`src/rtl/acia_pkg.sv`:
```
// -----------------------------------------------------------------------------
// acia_pkg
// Shared definitions for the ACIA receive and transmit halves.
//   rx_state_t      : receiver FSM states (IDLE, START, DATA, STOP)
//   DIVISOR_DEFAULT : clk cycles per 16x sample tick (50 MHz / (19200 * 16))
//   OVERSAMPLE      : sample ticks per bit
//   MID_SAMPLE      : tick index of the start-bit midpoint
// -----------------------------------------------------------------------------
package acia_pkg;

  typedef enum logic [1:0] {
    IDLE  = 2'd0,
    START = 2'd1,
    DATA  = 2'd2,
    STOP  = 2'd3
  } rx_state_t;

  localparam int DIVISOR_DEFAULT = 163;
  localparam int OVERSAMPLE      = 16;
  localparam int MID_SAMPLE      = 7;

endpackage

```
`src/rtl/acia_baud_gen.sv`:
```
// -----------------------------------------------------------------------------
// acia_baud_gen
// Divisor counter producing the 16x oversampling tick.
//   clk   : system clock
//   RST   : synchronous reset, active-low
//   align : synchronous clear; holds the counter at 0 while asserted so the
//           first tick lands DIVISOR cycles after align drops
//   tick  : one-cycle pulse when the counter wraps from DIVISOR-1 to 0
// -----------------------------------------------------------------------------
module acia_baud_gen
  import acia_pkg::*;
#(
  parameter int DIVISOR = DIVISOR_DEFAULT
) (
  input  logic clk,
  input  logic RST,
  input  logic align,
  output logic tick
);

  localparam int CW = (DIVISOR > 1) ? $clog2(DIVISOR) : 1;

  logic [CW-1:0] r_cnt;

  assign tick = (r_cnt == CW'(DIVISOR - 1));

  always_ff @(posedge clk) begin
    if (!RST || align) begin
      r_cnt <= '0;
    end else if (tick) begin
      r_cnt <= '0;
    end else begin
      r_cnt <= r_cnt + 1'b1;
    end
  end

endmodule

```
`src/rtl/acia_rx.sv`:
```
// -----------------------------------------------------------------------------
// acia_rx
// Receive half of the ACIA: synchronizes rx, samples it at 16x the bit rate,
// deframes 8N1 characters and holds each byte in a one-deep register with
// RDRF / framing / overrun status and a registered interrupt request.
//   clk         : system clock
//   RST         : synchronous reset, active-low
//   rx          : asynchronous serial line, idles high
//   rd_strobe   : one-cycle pulse, CPU reads the receive-data register
//   irq_en      : receive interrupt enable
//   data_out    : holding register
//   rx_full     : a byte is waiting (RDRF)
//   framing_err : stop bit of the held byte was sampled low
//   overrun     : a byte arrived while rx_full was set
//   irq         : rx_full & irq_en, registered
//   dbg_state   : current receiver FSM state
// Build option: define ACIA_RX_MAJORITY_EN for a 2-of-3 vote at each sample
// point; otherwise a single sample is taken. Latency is the same either way.
//
// Holding-register handshake: rx_full acts as "valid" and rd_strobe as the
// consumer's "take". A byte is offered while rx_full=1; a rd_strobe retires
// it on the next edge. A load in the same cycle as rd_strobe replaces the
// retired byte directly, so no frame is lost and overrun is not raised.
// -----------------------------------------------------------------------------
module acia_rx
  import acia_pkg::*;
#(
  parameter int DIVISOR     = DIVISOR_DEFAULT,
  parameter int SYNC_STAGES = 2
) (
  input  logic       clk,
  input  logic       RST,
  input  logic       rx,
  input  logic       rd_strobe,
  input  logic       irq_en,
  output logic [7:0] data_out,
  output logic       rx_full,
  output logic       framing_err,
  output logic       overrun,
  output logic       irq,
  output rx_state_t  dbg_state
);

  logic [SYNC_STAGES-1:0] r_sync;
  rx_state_t              r_state;
  rx_state_t              w_state_nxt;
  logic [3:0]             r_sc;
  logic [2:0]             r_bi;
  logic [7:0]             r_shift;
  logic [7:0]             r_data;
  logic                   r_rx_full;
  logic                   r_framing_err;
  logic                   r_overrun;
  logic                   r_irq;

  logic w_rxs;
  logic w_tick;
  logic w_align;
  logic w_sample;
  logic w_sc_clr;
  logic w_bit_take;
  logic w_load;

  // Synchronizer resets to the idle line level so reset never looks like a
  // start edge.
  always_ff @(posedge clk) begin
    if (!RST) begin
      r_sync <= '1;
    end else begin
      r_sync <= SYNC_STAGES'({r_sync, rx});
    end
  end

  assign w_rxs = r_sync[SYNC_STAGES-1];

  // Counter held in IDLE so tick phase is referenced to the start edge.
  assign w_align = (r_state == IDLE);

  acia_baud_gen #(
    .DIVISOR (DIVISOR)
  ) u_baud (
    .clk   (clk),
    .RST   (RST),
    .align (w_align),
    .tick  (w_tick)
  );

`ifdef ACIA_RX_MAJORITY_EN
  // The two ticks before the decision tick are kept here; the decision tick
  // supplies the third vote, so the decision instant matches the plain build.
  logic [1:0] r_vote;

  always_ff @(posedge clk) begin
    if (!RST) begin
      r_vote <= 2'b11;
    end else if (w_tick) begin
      r_vote <= {r_vote[0], w_rxs};
    end
  end

  assign w_sample = (r_vote[1] & r_vote[0]) | (r_vote[1] & w_rxs) | (r_vote[0] & w_rxs);
`else
  assign w_sample = w_rxs;
`endif

  // FSM state register
  always_ff @(posedge clk) begin
    if (!RST) begin
      r_state <= IDLE;
    end else begin
      r_state <= w_state_nxt;
    end
  end

  // FSM next state and datapath strobes
  always_comb begin
    w_state_nxt = r_state;
    w_sc_clr    = 1'b0;
    w_bit_take  = 1'b0;
    w_load      = 1'b0;
    case (r_state)
      IDLE: begin
        if (!w_rxs) begin
          w_sc_clr    = 1'b1;
          w_state_nxt = START;
        end
      end
      START: begin
        if (w_tick && (r_sc == 4'(MID_SAMPLE))) begin
          w_sc_clr    = 1'b1;
          w_state_nxt = w_sample ? IDLE : DATA;
        end
      end
      DATA: begin
        // sc wraps 15 -> 0 on its own, giving 16-tick spacing per bit
        if (w_tick && (r_sc == 4'(OVERSAMPLE - 1))) begin
          w_bit_take = 1'b1;
          if (r_bi == 3'd7) begin
            w_state_nxt = STOP;
          end
        end
      end
      STOP: begin
        if (w_tick && (r_sc == 4'(OVERSAMPLE - 1))) begin
          w_load      = 1'b1;
          w_state_nxt = IDLE;
        end
      end
      default: w_state_nxt = IDLE;
    endcase
  end

  // Sample counter, bit index, shift register and holding register
  always_ff @(posedge clk) begin
    if (!RST) begin
      r_sc          <= '0;
      r_bi          <= '0;
      r_shift       <= '0;
      r_data        <= '0;
      r_rx_full     <= 1'b0;
      r_framing_err <= 1'b0;
      r_overrun     <= 1'b0;
      r_irq         <= 1'b0;
    end else begin
      if (w_sc_clr) begin
        r_sc <= '0;
        r_bi <= '0;
      end else begin
        if (w_tick) begin
          r_sc <= r_sc + 4'd1;
        end
        if (w_bit_take) begin
          r_bi <= r_bi + 3'd1;
        end
      end

      if (w_bit_take) begin
        r_shift <= {w_sample, r_shift[7:1]};
      end

      if (w_load) begin
        if (!r_rx_full || rd_strobe) begin
          r_data        <= r_shift;
          r_rx_full     <= 1'b1;
          r_framing_err <= ~w_sample;
          r_overrun     <= 1'b0;
        end else begin
          r_overrun <= 1'b1;
        end
      end else if (rd_strobe) begin
        r_rx_full     <= 1'b0;
        r_framing_err <= 1'b0;
        r_overrun     <= 1'b0;
      end

      r_irq <= r_rx_full & irq_en;
    end
  end

  assign data_out    = r_data;
  assign rx_full     = r_rx_full;
  assign framing_err = r_framing_err;
  assign overrun     = r_overrun;
  assign irq         = r_irq;
  assign dbg_state   = r_state;

endmodule

```
`config.mk`:
```
export PLATFORM = ihp-sg13g2
export DESIGN_NAME = acia_rx
export DESIGN_NICKNAME = d
export VERILOG_FILES = /design/src/rtl/acia_pkg.sv /design/src/rtl/acia_baud_gen.sv /design/src/rtl/acia_rx.sv
export SDC_FILE = /design/constraint.sdc
export NUM_CORES = 1
export LEC_CHECK = 0
export ABC_AREA = 1
export BUFFER_PORTS_ARGS = -buffer_cell sg13g2_buf_4
export CORE_ASPECT_RATIO = 0.6
export CORE_MARGIN = 24
export CORE_UTILIZATION = 30
export DETAILED_ROUTE_END_ITERATION = 6
export PLACE_DENSITY = 0.5
export REMOVE_ABC_BUFFERS = 1
export SLEW_MARGIN = 20
export SYNTH_ARGS = -nofsm -noshare
export SYNTH_HDL_FRONTEND = slang
export SYNTH_SLANG_ARGS = --single-unit
export TNS_END_PERCENT = 20
```
`constraint.sdc`:
```
create_clock -name clk -period 2.7 [get_ports clk]
set_input_delay 0.405 -clock clk [delete_from_list [all_inputs] [get_ports clk]]
set_output_delay 0.405 -clock clk [all_outputs]
set_load 0.01 [all_outputs]
```
==> results of run 1 <==
## state kept, by name, summed over array words and instances (netlist names)
name	count
data_out	8
r_shift	8
u_baud.r_cnt	8
r_sc	4
r_bi	3
dbg_state	2
r_sync	2
framing_err	1
irq	1
overrun	1
rx_full	1
## cells by family after synthesis
logic type | share of synthesized area
and+or+nand+nor | 0.2416
AOI/OAI and AO/OA | 0.1088
DFF | 0.5876
buffers and inverters | 0.05525
xor gates and xnor gates | 0.004464
other | 0.002232
## metrics by stage
| stage | hold WS, ns | util | power (mW) | worst slack (ns) | instance area (um^2) |
|---|---|---|---|---|---|
| after floorplan | 0.2517 | - | 0.8060 | 1.294 | 3487 |
| after global placement | 0.2606 | 0.3739 | 0.8171 | 1.341 | 3799 |
| after detailed placement | 0.2587 | 0.3739 | 0.8169 | 1.313 | 3799 |
| after CTS | 0.2707 | 0.3873 | 1.071 | 1.303 | 3935 |
| after global routing | 0.2807 | 0.3873 | 1.099 | 1.100 | 3935 |
| final | 0.2706 | 0.3873 | 1.058 | 1.304 | 3935 |
## synth_stat cells (all sizes together)
cell type  number
a21oi          25
and2            2
and3            1
buf             5
dfrbpq         39
inv            25
nand2          26
nand2b          3
nand3          12
nand4           1
nor2           25
nor2b           7
nor3           14
nor4            1
o21ai          14
tiehi           1
xnor2           1
## critical path: stages (launching register included)
cell and delay, ns:
dfrbpq_1 0.21, inv_2 0.04, nor2_2 0.06, nand2_2 0.06, nor2_2 0.12, nand4_1 0.29
buf_1 0.19, buf_1 0.16, o21ai_1 0.11, a21oi_1 0.05
## cell type report
| type | instances | share of cell area |
|---|---|---|
| repair buffers | 25 | 0.07930 |
| inverters | 25 | 0.03550 |
| multi-input cells | 132 | 0.2932 |
| clock inverters | 1 | 0.001383 |
| tie cells | 39 | 0.07192 |
| clock buffers | 9 | 0.03320 |
| flip-flops and latches | 39 | 0.4855 |
## how the worst min path moves through the flow
| stage | from | end | slack (ns) | depth (start not counted) |
|---|---|---|---|---|
| final | r_sync[0] | r_sync[1] | 0.27 | 1 |
| after global routing | r_sync[0] | r_sync[1] | 0.28 | 1 |
| after CTS | r_sync[0] | r_sync[1] | 0.27 | 1 |
| after detailed placement | r_sync[0] | r_sync[1] | 0.26 | 1 |
| after global placement | r_sync[0] | r_sync[1] | 0.26 | 1 |
| after floorplan | r_sync[0] | r_sync[1] | 0.25 | 1 |
## metal layers
| layer | share of wire | global-route usage | up-vias |
|---|---|---|---|
| Metal4 | 0.0012 | 0 | 0 |
| Metal5 | 0 | 0 | - |
| Metal2 | 0.41 | 0.06026 | 601 |
| Metal3 | 0.59 | 0.07176 | 6 |
| Metal1 | - | - | 785 |
## where the power goes
| group | internal [mW] | switching (mW) |
|---|---|---|
| clock network | 0.123 | 0.127 |
| logic | 0.00768 | 0.0175 |
| registers | 0.780 | 0.00197 |
| total | 0.911 | 0.147 |
==> impl_metrics.ini, run 1 <==
[clock_network]
cts-resized-gates = 0
htreeDepth = 3
cts.sinks = 39
postCtsSetupRepairBufs = 0
hold_buffers = 0
cts_buffers = 9
clk_path_buf_depth = 2
clk_latency_ns = 0.23
cts.clk_slew.worst_paths_ns = 0.04
clockRootBuffer = buf_4
cts_tree = built

[sta]
fmaxAchievable_ghz = 0.7161
drv_slew = 0
drv_fanout = 0
finalClockSkew_ns = 0.003451
tightest_slew_ns = 0.2864
finalSetupViolCount = 0
max_slew_margin = 0.8858
rsz0062_at_grt = false
min_period_ns = 1.396
period_share = 0.5172
hold_viol = 0
fin_setup_tns_ns = 0

[route]
post_drt_via_cell_ratio = 5.156
vias = 1392
ant_nets = 0
dr_wl_metal4_um = 6
wl_metal3_um = 3060
drt_first_iter_violations = 18
first_pass_iters = 4
wirelength_um = 5177
wl_metal2_um = 2110
drc_errors = 0
wire_per_inst_um = 19.17

[setup_path]
reg2reg_slack_ns = 1.30
required_ns = 2.81
crit_path_end = r_shift[3]
worst-path-max-fanout = 8
critPathLaunch = u_baud.r_cnt[1]
crit_arrival_ns = 1.50
r2r-end = r_shift[3]
worstSetupEndpointType = flip-flop
start_kind = flip-flop
r2r-start = u_baud.r_cnt[1]
critPathKind = flip-flop to flip-flop
ff2ff_path_depth = 9

[layout]
fin_cells = 270
final_cell_mix = dfrbpq_1, tiehi, buf_4, a21oi_1, inv_1
fill_cells = 672
area_growth_pct = 21.04
drive_above_1_share = 0.1444
nets = 276
regArea_mm2 = 0.001911
diodes = 0
multiInputGateArea_mm2 = 0.001154

[hold_path]
hp-class = flip-flop to flip-flop

[power_and_ir_drop]
power_density_mw_per_mm2 = 268.9
p_leak_nw = 397.2
ir_drop_uv = 1068

[grt]
grt_max_degree = 9
grt-ovfl-total = 0
antenna_found_initial = 0
grt_usage = 0.03356
grt_pass1_vias = 1447
grt_first_pass_wirelength_um = 8517

[synthesis]
synth_area_leaders = dfrbpq_1, a21oi_1, nand2_1, nor2_1, nor3_1
yosysTopAreaCell = dfrbpq_1
synth_area_mm2 = 0.003251
synth_top_area_frac = 0.5876
synth_cells = 202
ys.warnings.count = 1
syn-mean-instance-area_um2 = 16.10
ys_types = 22
synth_seq_cells = 39
synth.yosys.seq_area_share = 0.5876

[run_status]
outcome = finished clean

[die]
start_util = 0.3200
die_y_um = 128.6
num_rows = 20
nWellTaps = 0
core_area_mm2 = 0.01016
dieArea_mm2 = 0.02346
die_x_um = 182.4
io_pins = 19

[placement]
place_congestion = 0.4997
hpwl_um = 4087
place_inst = 260
port_buffers = 18

[flow_run]
maxCapViolations = 0
Power figures use the tool's default switching activity.
==> run 2: changes to the inputs <==
--- a/config.mk
+++ b/config.mk
@@ -5,13 +5,13 @@
 export SDC_FILE = /design/constraint.sdc
 export NUM_CORES = 1
 export LEC_CHECK = 0
-export ABC_AREA = 1
+export ABC_AREA = 0
 export BUFFER_PORTS_ARGS = -buffer_cell sg13g2_buf_4
 export CORE_ASPECT_RATIO = 0.6
 export CORE_MARGIN = 24
 export CORE_UTILIZATION = 30
 export DETAILED_ROUTE_END_ITERATION = 6
-export PLACE_DENSITY = 0.5
+export PLACE_DENSITY = 0.49
 export REMOVE_ABC_BUFFERS = 1
 export SLEW_MARGIN = 20
 export SYNTH_ARGS = -nofsm -noshare
==> constraint.sdc (replaced) <==
create_clock -name clk -period 1.46 [get_ports clk]
set_input_delay 0.219 -clock clk [delete_from_list [all_inputs] [get_ports clk]]
set_output_delay 0.219 -clock clk [all_outputs]
set_load 0.01 [all_outputs]
==> impl_metrics.ini, run 2 <==
[route]
drt_first_iter_violations = 82
vias = 1602
wirelength_um = 6512
wire_per_inst_um = 23.51
drc_errors = 0
post_drt_via_cell_ratio = 5.783
first_pass_iters = 4
ant_nets = 0

[clock_network]
cts.sinks = 39
cts-resized-gates = 0
cts_buffers = 9
htreeDepth = 3
clk_latency_ns = 0.17
cts.clk_slew.worst_paths_ns = 0.03
cts_tree = built
hold_buffers = 0
clockRootBuffer = buf_8
clk_path_buf_depth = 2

[power_and_ir_drop]
ir_drop_uv = 4813
power_density_mw_per_mm2 = 517.3
p_leak_nw = 450.6

[die]
nWellTaps = 0
io_pins = 19
die_y_um = 133.0
die_x_um = 189.7
start_util = 0.3215
dieArea_mm2 = 0.02523
core_area_mm2 = 0.01124
num_rows = 21

[synthesis]
synth_cells = 204
synth_commonest_cells = dfrbpq_1, a21oi_1, o21ai_1, nand3_1, nand4_1
synth_most_common_cell = dfrbpq_1
ys_dominant_reg_cell = dfrbpq_1
ys.warnings.count = 1
synth_top_area_frac = 0.5286
synth_area_leaders = dfrbpq_1, a21oi_1, o21ai_1, nand4_1, nand3_1
ys_types = 29
synth_area_mm2 = 0.003614
synth.yosys.seq_area_share = 0.5286
synth_seq_cells = 39
yosysTopAreaCell = dfrbpq_1
syn-mean-instance-area_um2 = 17.72

[run_status]
outcome = finished clean

[setup_path]
start_kind = flip-flop
crit_arrival_ns = 1.27
critPathKind = flip-flop to flip-flop
required_ns = 1.50
worst-path-max-fanout = 8
worstSetupEndpointType = flip-flop

[placement]
port_buffers = 18
place_congestion = 0.4897
place_area_mm2 = 0.004084
hpwl_um = 5039
place_inst = 266

[layout]
fill_cells = 715
fin_area_mm2 = 0.004309
diodes = 0
fin_cells = 277
nets = 283
final_cell_mix = dfrbpq_1, tiehi, a21oi_1, o21ai_1, buf_1
area_growth_pct = 19.23
drive_above_1_share = 0.1227

[sta]
min_period_ns = 1.228
drv_slew = 0
period_share = 0.8409
hold_viol = 0
fmaxAchievable_ghz = 0.8146
rsz0062_at_grt = false
max_slew_margin = 0.9024
finalSetupViolCount = 0
finalClockSkew_ns = 0.002049
tightest_slew_ns = 0.2446
drv_fanout = 0

[grt]
antenna_found_initial = 0
grt_first_pass_wirelength_um = 10560
grt_pass1_vias = 1739
grt_usage = 0.03691
grt-ovfl-total = 0
grt_max_degree = 9

[flow_run]
maxCapViolations = 0

[hold_path]
hp-class = input port to flip-flop
## run 2: cell types whose count changed after synthesis, moves of 6 or more
cell,previous run,this run
o21ai_1,14,24
nor3_1,14,0
nand2_1,22,6
nor2_1,20,10
inv_1,23,7
and4_1,0,6
nand4_1,1,15
## run 2: logic make-up after synthesis
kind of cell    share of synthesized area
other cells                      0.002008
buf+inv                           0.07229
compound gates                     0.1431
simple gates                       0.2259
xor+xnor                          0.02811
flops                              0.5286
## run 2: repair_timing
action	in CTS	in global routing
setup buffers	0	1
setup endpoints to repair	0	6
endpoints found under the hold margin	0	0
## run 2: layout make-up
type | count | area, um^2 | area share
Sequential cell | 39 | 1911 | 0.4434
Tie cell | 39 | 283.0 | 0.06568
Inverter | 7 | 38.10 | 0.008842
Multi-Input combinational cell | 142 | 1435 | 0.3331
Timing Repair Buffer | 40 | 424.6 | 0.09853
Clock inverter | 1 | 5.443 | 0.001263
Clock buffer | 9 | 212.3 | 0.04926
## run 2: power by group
| part | switching (mW) | internal (mW) |
|---|---|---|
| sequential | 0.00363 | 1.45 |
| combinational | 0.0275 | 0.0134 |
| clock | 0.283 | 0.454 |
## run 2: final timing paths
kind | to | slack [ns] | from | cells after the start
worst max register to register | r_sc[2] | 0.23 | u_baud.r_cnt[5] | 5
worst min-delay path | r_sync[0] | 0.20 | rx | 2
worst min register to register | r_sync[1] | 0.27 | r_sync[0] | 1
worst max-delay path | r_sc[2] | 0.23 | u_baud.r_cnt[5] | 5
## run 2: critical path, cell delays in order (launching register included)
cell      delay (ns)
dfrbpq_1        0.21
nor2b_2         0.16
nand4_1         0.26
buf_1           0.22
or3_1           0.18
a21oi_1         0.07
## run 2: through the flow
step | utilization | hold slack [ns] | setup TNS (ns) | total power [mW] | setup WS [ns]
after floorplan | - | 0.2517 | -3.612 | 1.485 | -0.2094
final | 0.3834 | 0.2047 | 0 | 2.229 | 0.2323
after CTS | 0.3827 | 0.1934 | 0 | 2.249 | 0.06977
after detailed placement | 0.3634 | 0.2592 | 0 | 1.504 | 0.07773
after global placement | 0.3634 | 0.2592 | 0 | 1.504 | 0.05943
after global routing | 0.3834 | 0.1876 | 0 | 2.296 | 0.1032
## run 2: routing by layer
layer,wire length (um),share of wire,GRT usage,vias to the layer above
Metal1,-,-,-,873
Metal5,0,0,0,-
Metal3,3727,0.57,0.07673,12
Metal4,35,0.0054,0,0
Metal2,2749,0.42,0.06942,717
==> run 3: changes to the inputs <==
--- a/config.mk
+++ b/config.mk
@@ -11,7 +11,7 @@
 export CORE_MARGIN = 24
 export CORE_UTILIZATION = 30
 export DETAILED_ROUTE_END_ITERATION = 6
-export PLACE_DENSITY = 0.49
+export PLACE_DENSITY = 0.51
 export REMOVE_ABC_BUFFERS = 1
 export SLEW_MARGIN = 20
 export SYNTH_ARGS = -nofsm -noshare
==> constraint.sdc (replaced) <==
create_clock -name clk -period 1 [get_ports clk]
set_input_delay 0.15 -clock clk [delete_from_list [all_inputs] [get_ports clk]]
set_output_delay 0.15 -clock clk [all_outputs]
set_load 0.01 [all_outputs]
==> impl_metrics.ini, run 3 (synthesized netlist as in run 2, its figures left out) <==
[clock_network]
cts_tree = built
clk_latency_ns = 0.17
cts_buffers = 9
cts.clk_slew.worst_paths_ns = 0.03
cts.sinks = 39
clockRootBuffer = buf_8
clk_path_buf_depth = 2
htreeDepth = 3

[route]
wire_per_inst_um = 22.73
vias = 1783
first_pass_iters = 4
drt_first_iter_violations = 82
post_drt_via_cell_ratio = 5.572
ant_nets = 0
drc_errors = 0
wirelength_um = 7274

[die]
die_x_um = 189.7
start_util = 0.3215
num_rows = 21
core_area_mm2 = 0.01124
dieArea_mm2 = 0.02523
io_pins = 19
die_y_um = 133.0
nWellTaps = 0

[setup_path]
crit_path_max_incr_delay_ns = 0.21
worstSetupEndpointType = flip-flop
worstPathCellList = nor2b_2 -> nand4_1 -> buf_2 -> buf_4 -> o21ai_1 -> a21oi_1
slowest_stage = nand4_1
required_ns = 1.05
crit_arrival_ns = 1.14
start_kind = flip-flop
critPathKind = flip-flop to flip-flop
path_delay_family = simple AND/OR/NAND/NOR gates
path_buf_inv = 2
worst-path-max-fanout = 5
reg2reg_slack_ns = -0.09

[placement]
hpwl_um = 5497
post-place-ws_ns = -0.1147
place_inst = 299
place_area_mm2 = 0.004424
place_congestion = 0.4900
port_buffers = 18

[power_and_ir_drop]
ir_drop_uv = 5555
fin_total_pwr_mw = 3.267
p_leak_nw = 425.8
power_density_mw_per_mm2 = 679.3

[grt]
grt-ovfl-total = 0
grt_first_pass_wirelength_um = 11300
grt_max_degree = 9
antenna_found_initial = 0
grt_pass1_vias = 1872
grt_usage = 0.04059

[sta]
finalSetupViolCount = 33
max_slew_margin = 0.9229
fmaxAchievable_ghz = 0.9169
min_period_ns = 1.091
drv_slew = 0
fin_setup_tns_ns = -2.285
finalClockSkew_ns = 0.003352
fin_hold_ws_ns = 0.1375
rsz0062_at_grt = true
drv_fanout = 0
setup_slack_ns = -0.09065
hold_viol = 0
tightest_slew_ns = 0.1934
period_share = 1.091

[layout]
regArea_mm2 = 0.001920
area_growth_pct = 33.08
nets = 326
diodes = 0
multiInputGateArea_mm2 = 0.001457
fin_util = 0.4279
fin_cells = 320
fin_area_mm2 = 0.004810
fill_cells = 699
drive_above_1_share = 0.2156
final_cell_mix = tiehi, buf_1, dfrbpq_1, o21ai_1, a21oi_1

[flow_run]
maxCapViolations = 0

[run_status]
violations = negative setup slack
outcome = finished, violations left

[hold_path]
hp-class = input port to flip-flop
-- run 3: changes by cell type in the layout (fill, tap and decap cells not counted), sizes merged --
cell and delta:
buf +43
-- run 3: path summary, 6_finish.rpt --
path / startpoint / to / cells after the start
worst max-delay path: u_baud.r_cnt[7] / data_out[5] / 6
worst min register to register: r_sync[0] / r_sync[1] / 1
worst min-delay path: rx / r_sync[0] / 2
worst max register to register: u_baud.r_cnt[7] / data_out[5] / 6
-- run 3: repair_timing --
item	CTS	global route
setup buffers	7	4
gates resized for setup	10	10
gates cloned	0	0
endpoints found under the setup margin	36	36
hold buffers	0	0
hold endpoints to repair	0	0
pin swaps	14	22
-- run 3: where the power goes --
group          total (mW)  internal (mW)  switching, mW
Combinational      0.0695         0.0249         0.0447
Clock                1.08          0.663          0.416
Sequential           2.12           2.11        0.00446
-- run 3: layer usage --
layer | global-route usage | wire length (um)
Metal4 | 0 | 67
Metal5 | 0 | 18
Metal2 | 0.08063 | 3250
Metal3 | 0.08110 | 3938
-- run 3: layout make-up --
| class | count | area share |
|---|---|---|
| clock buffer | 9 | 0.04413 |
| multi-input combinational | 142 | 0.3029 |
| timing repair buffer | 83 | 0.1860 |
| clock inverter | 1 | 0.001132 |
| inverter | 7 | 0.007922 |
| sequential | 39 | 0.3991 |
| tie | 39 | 0.05885 |
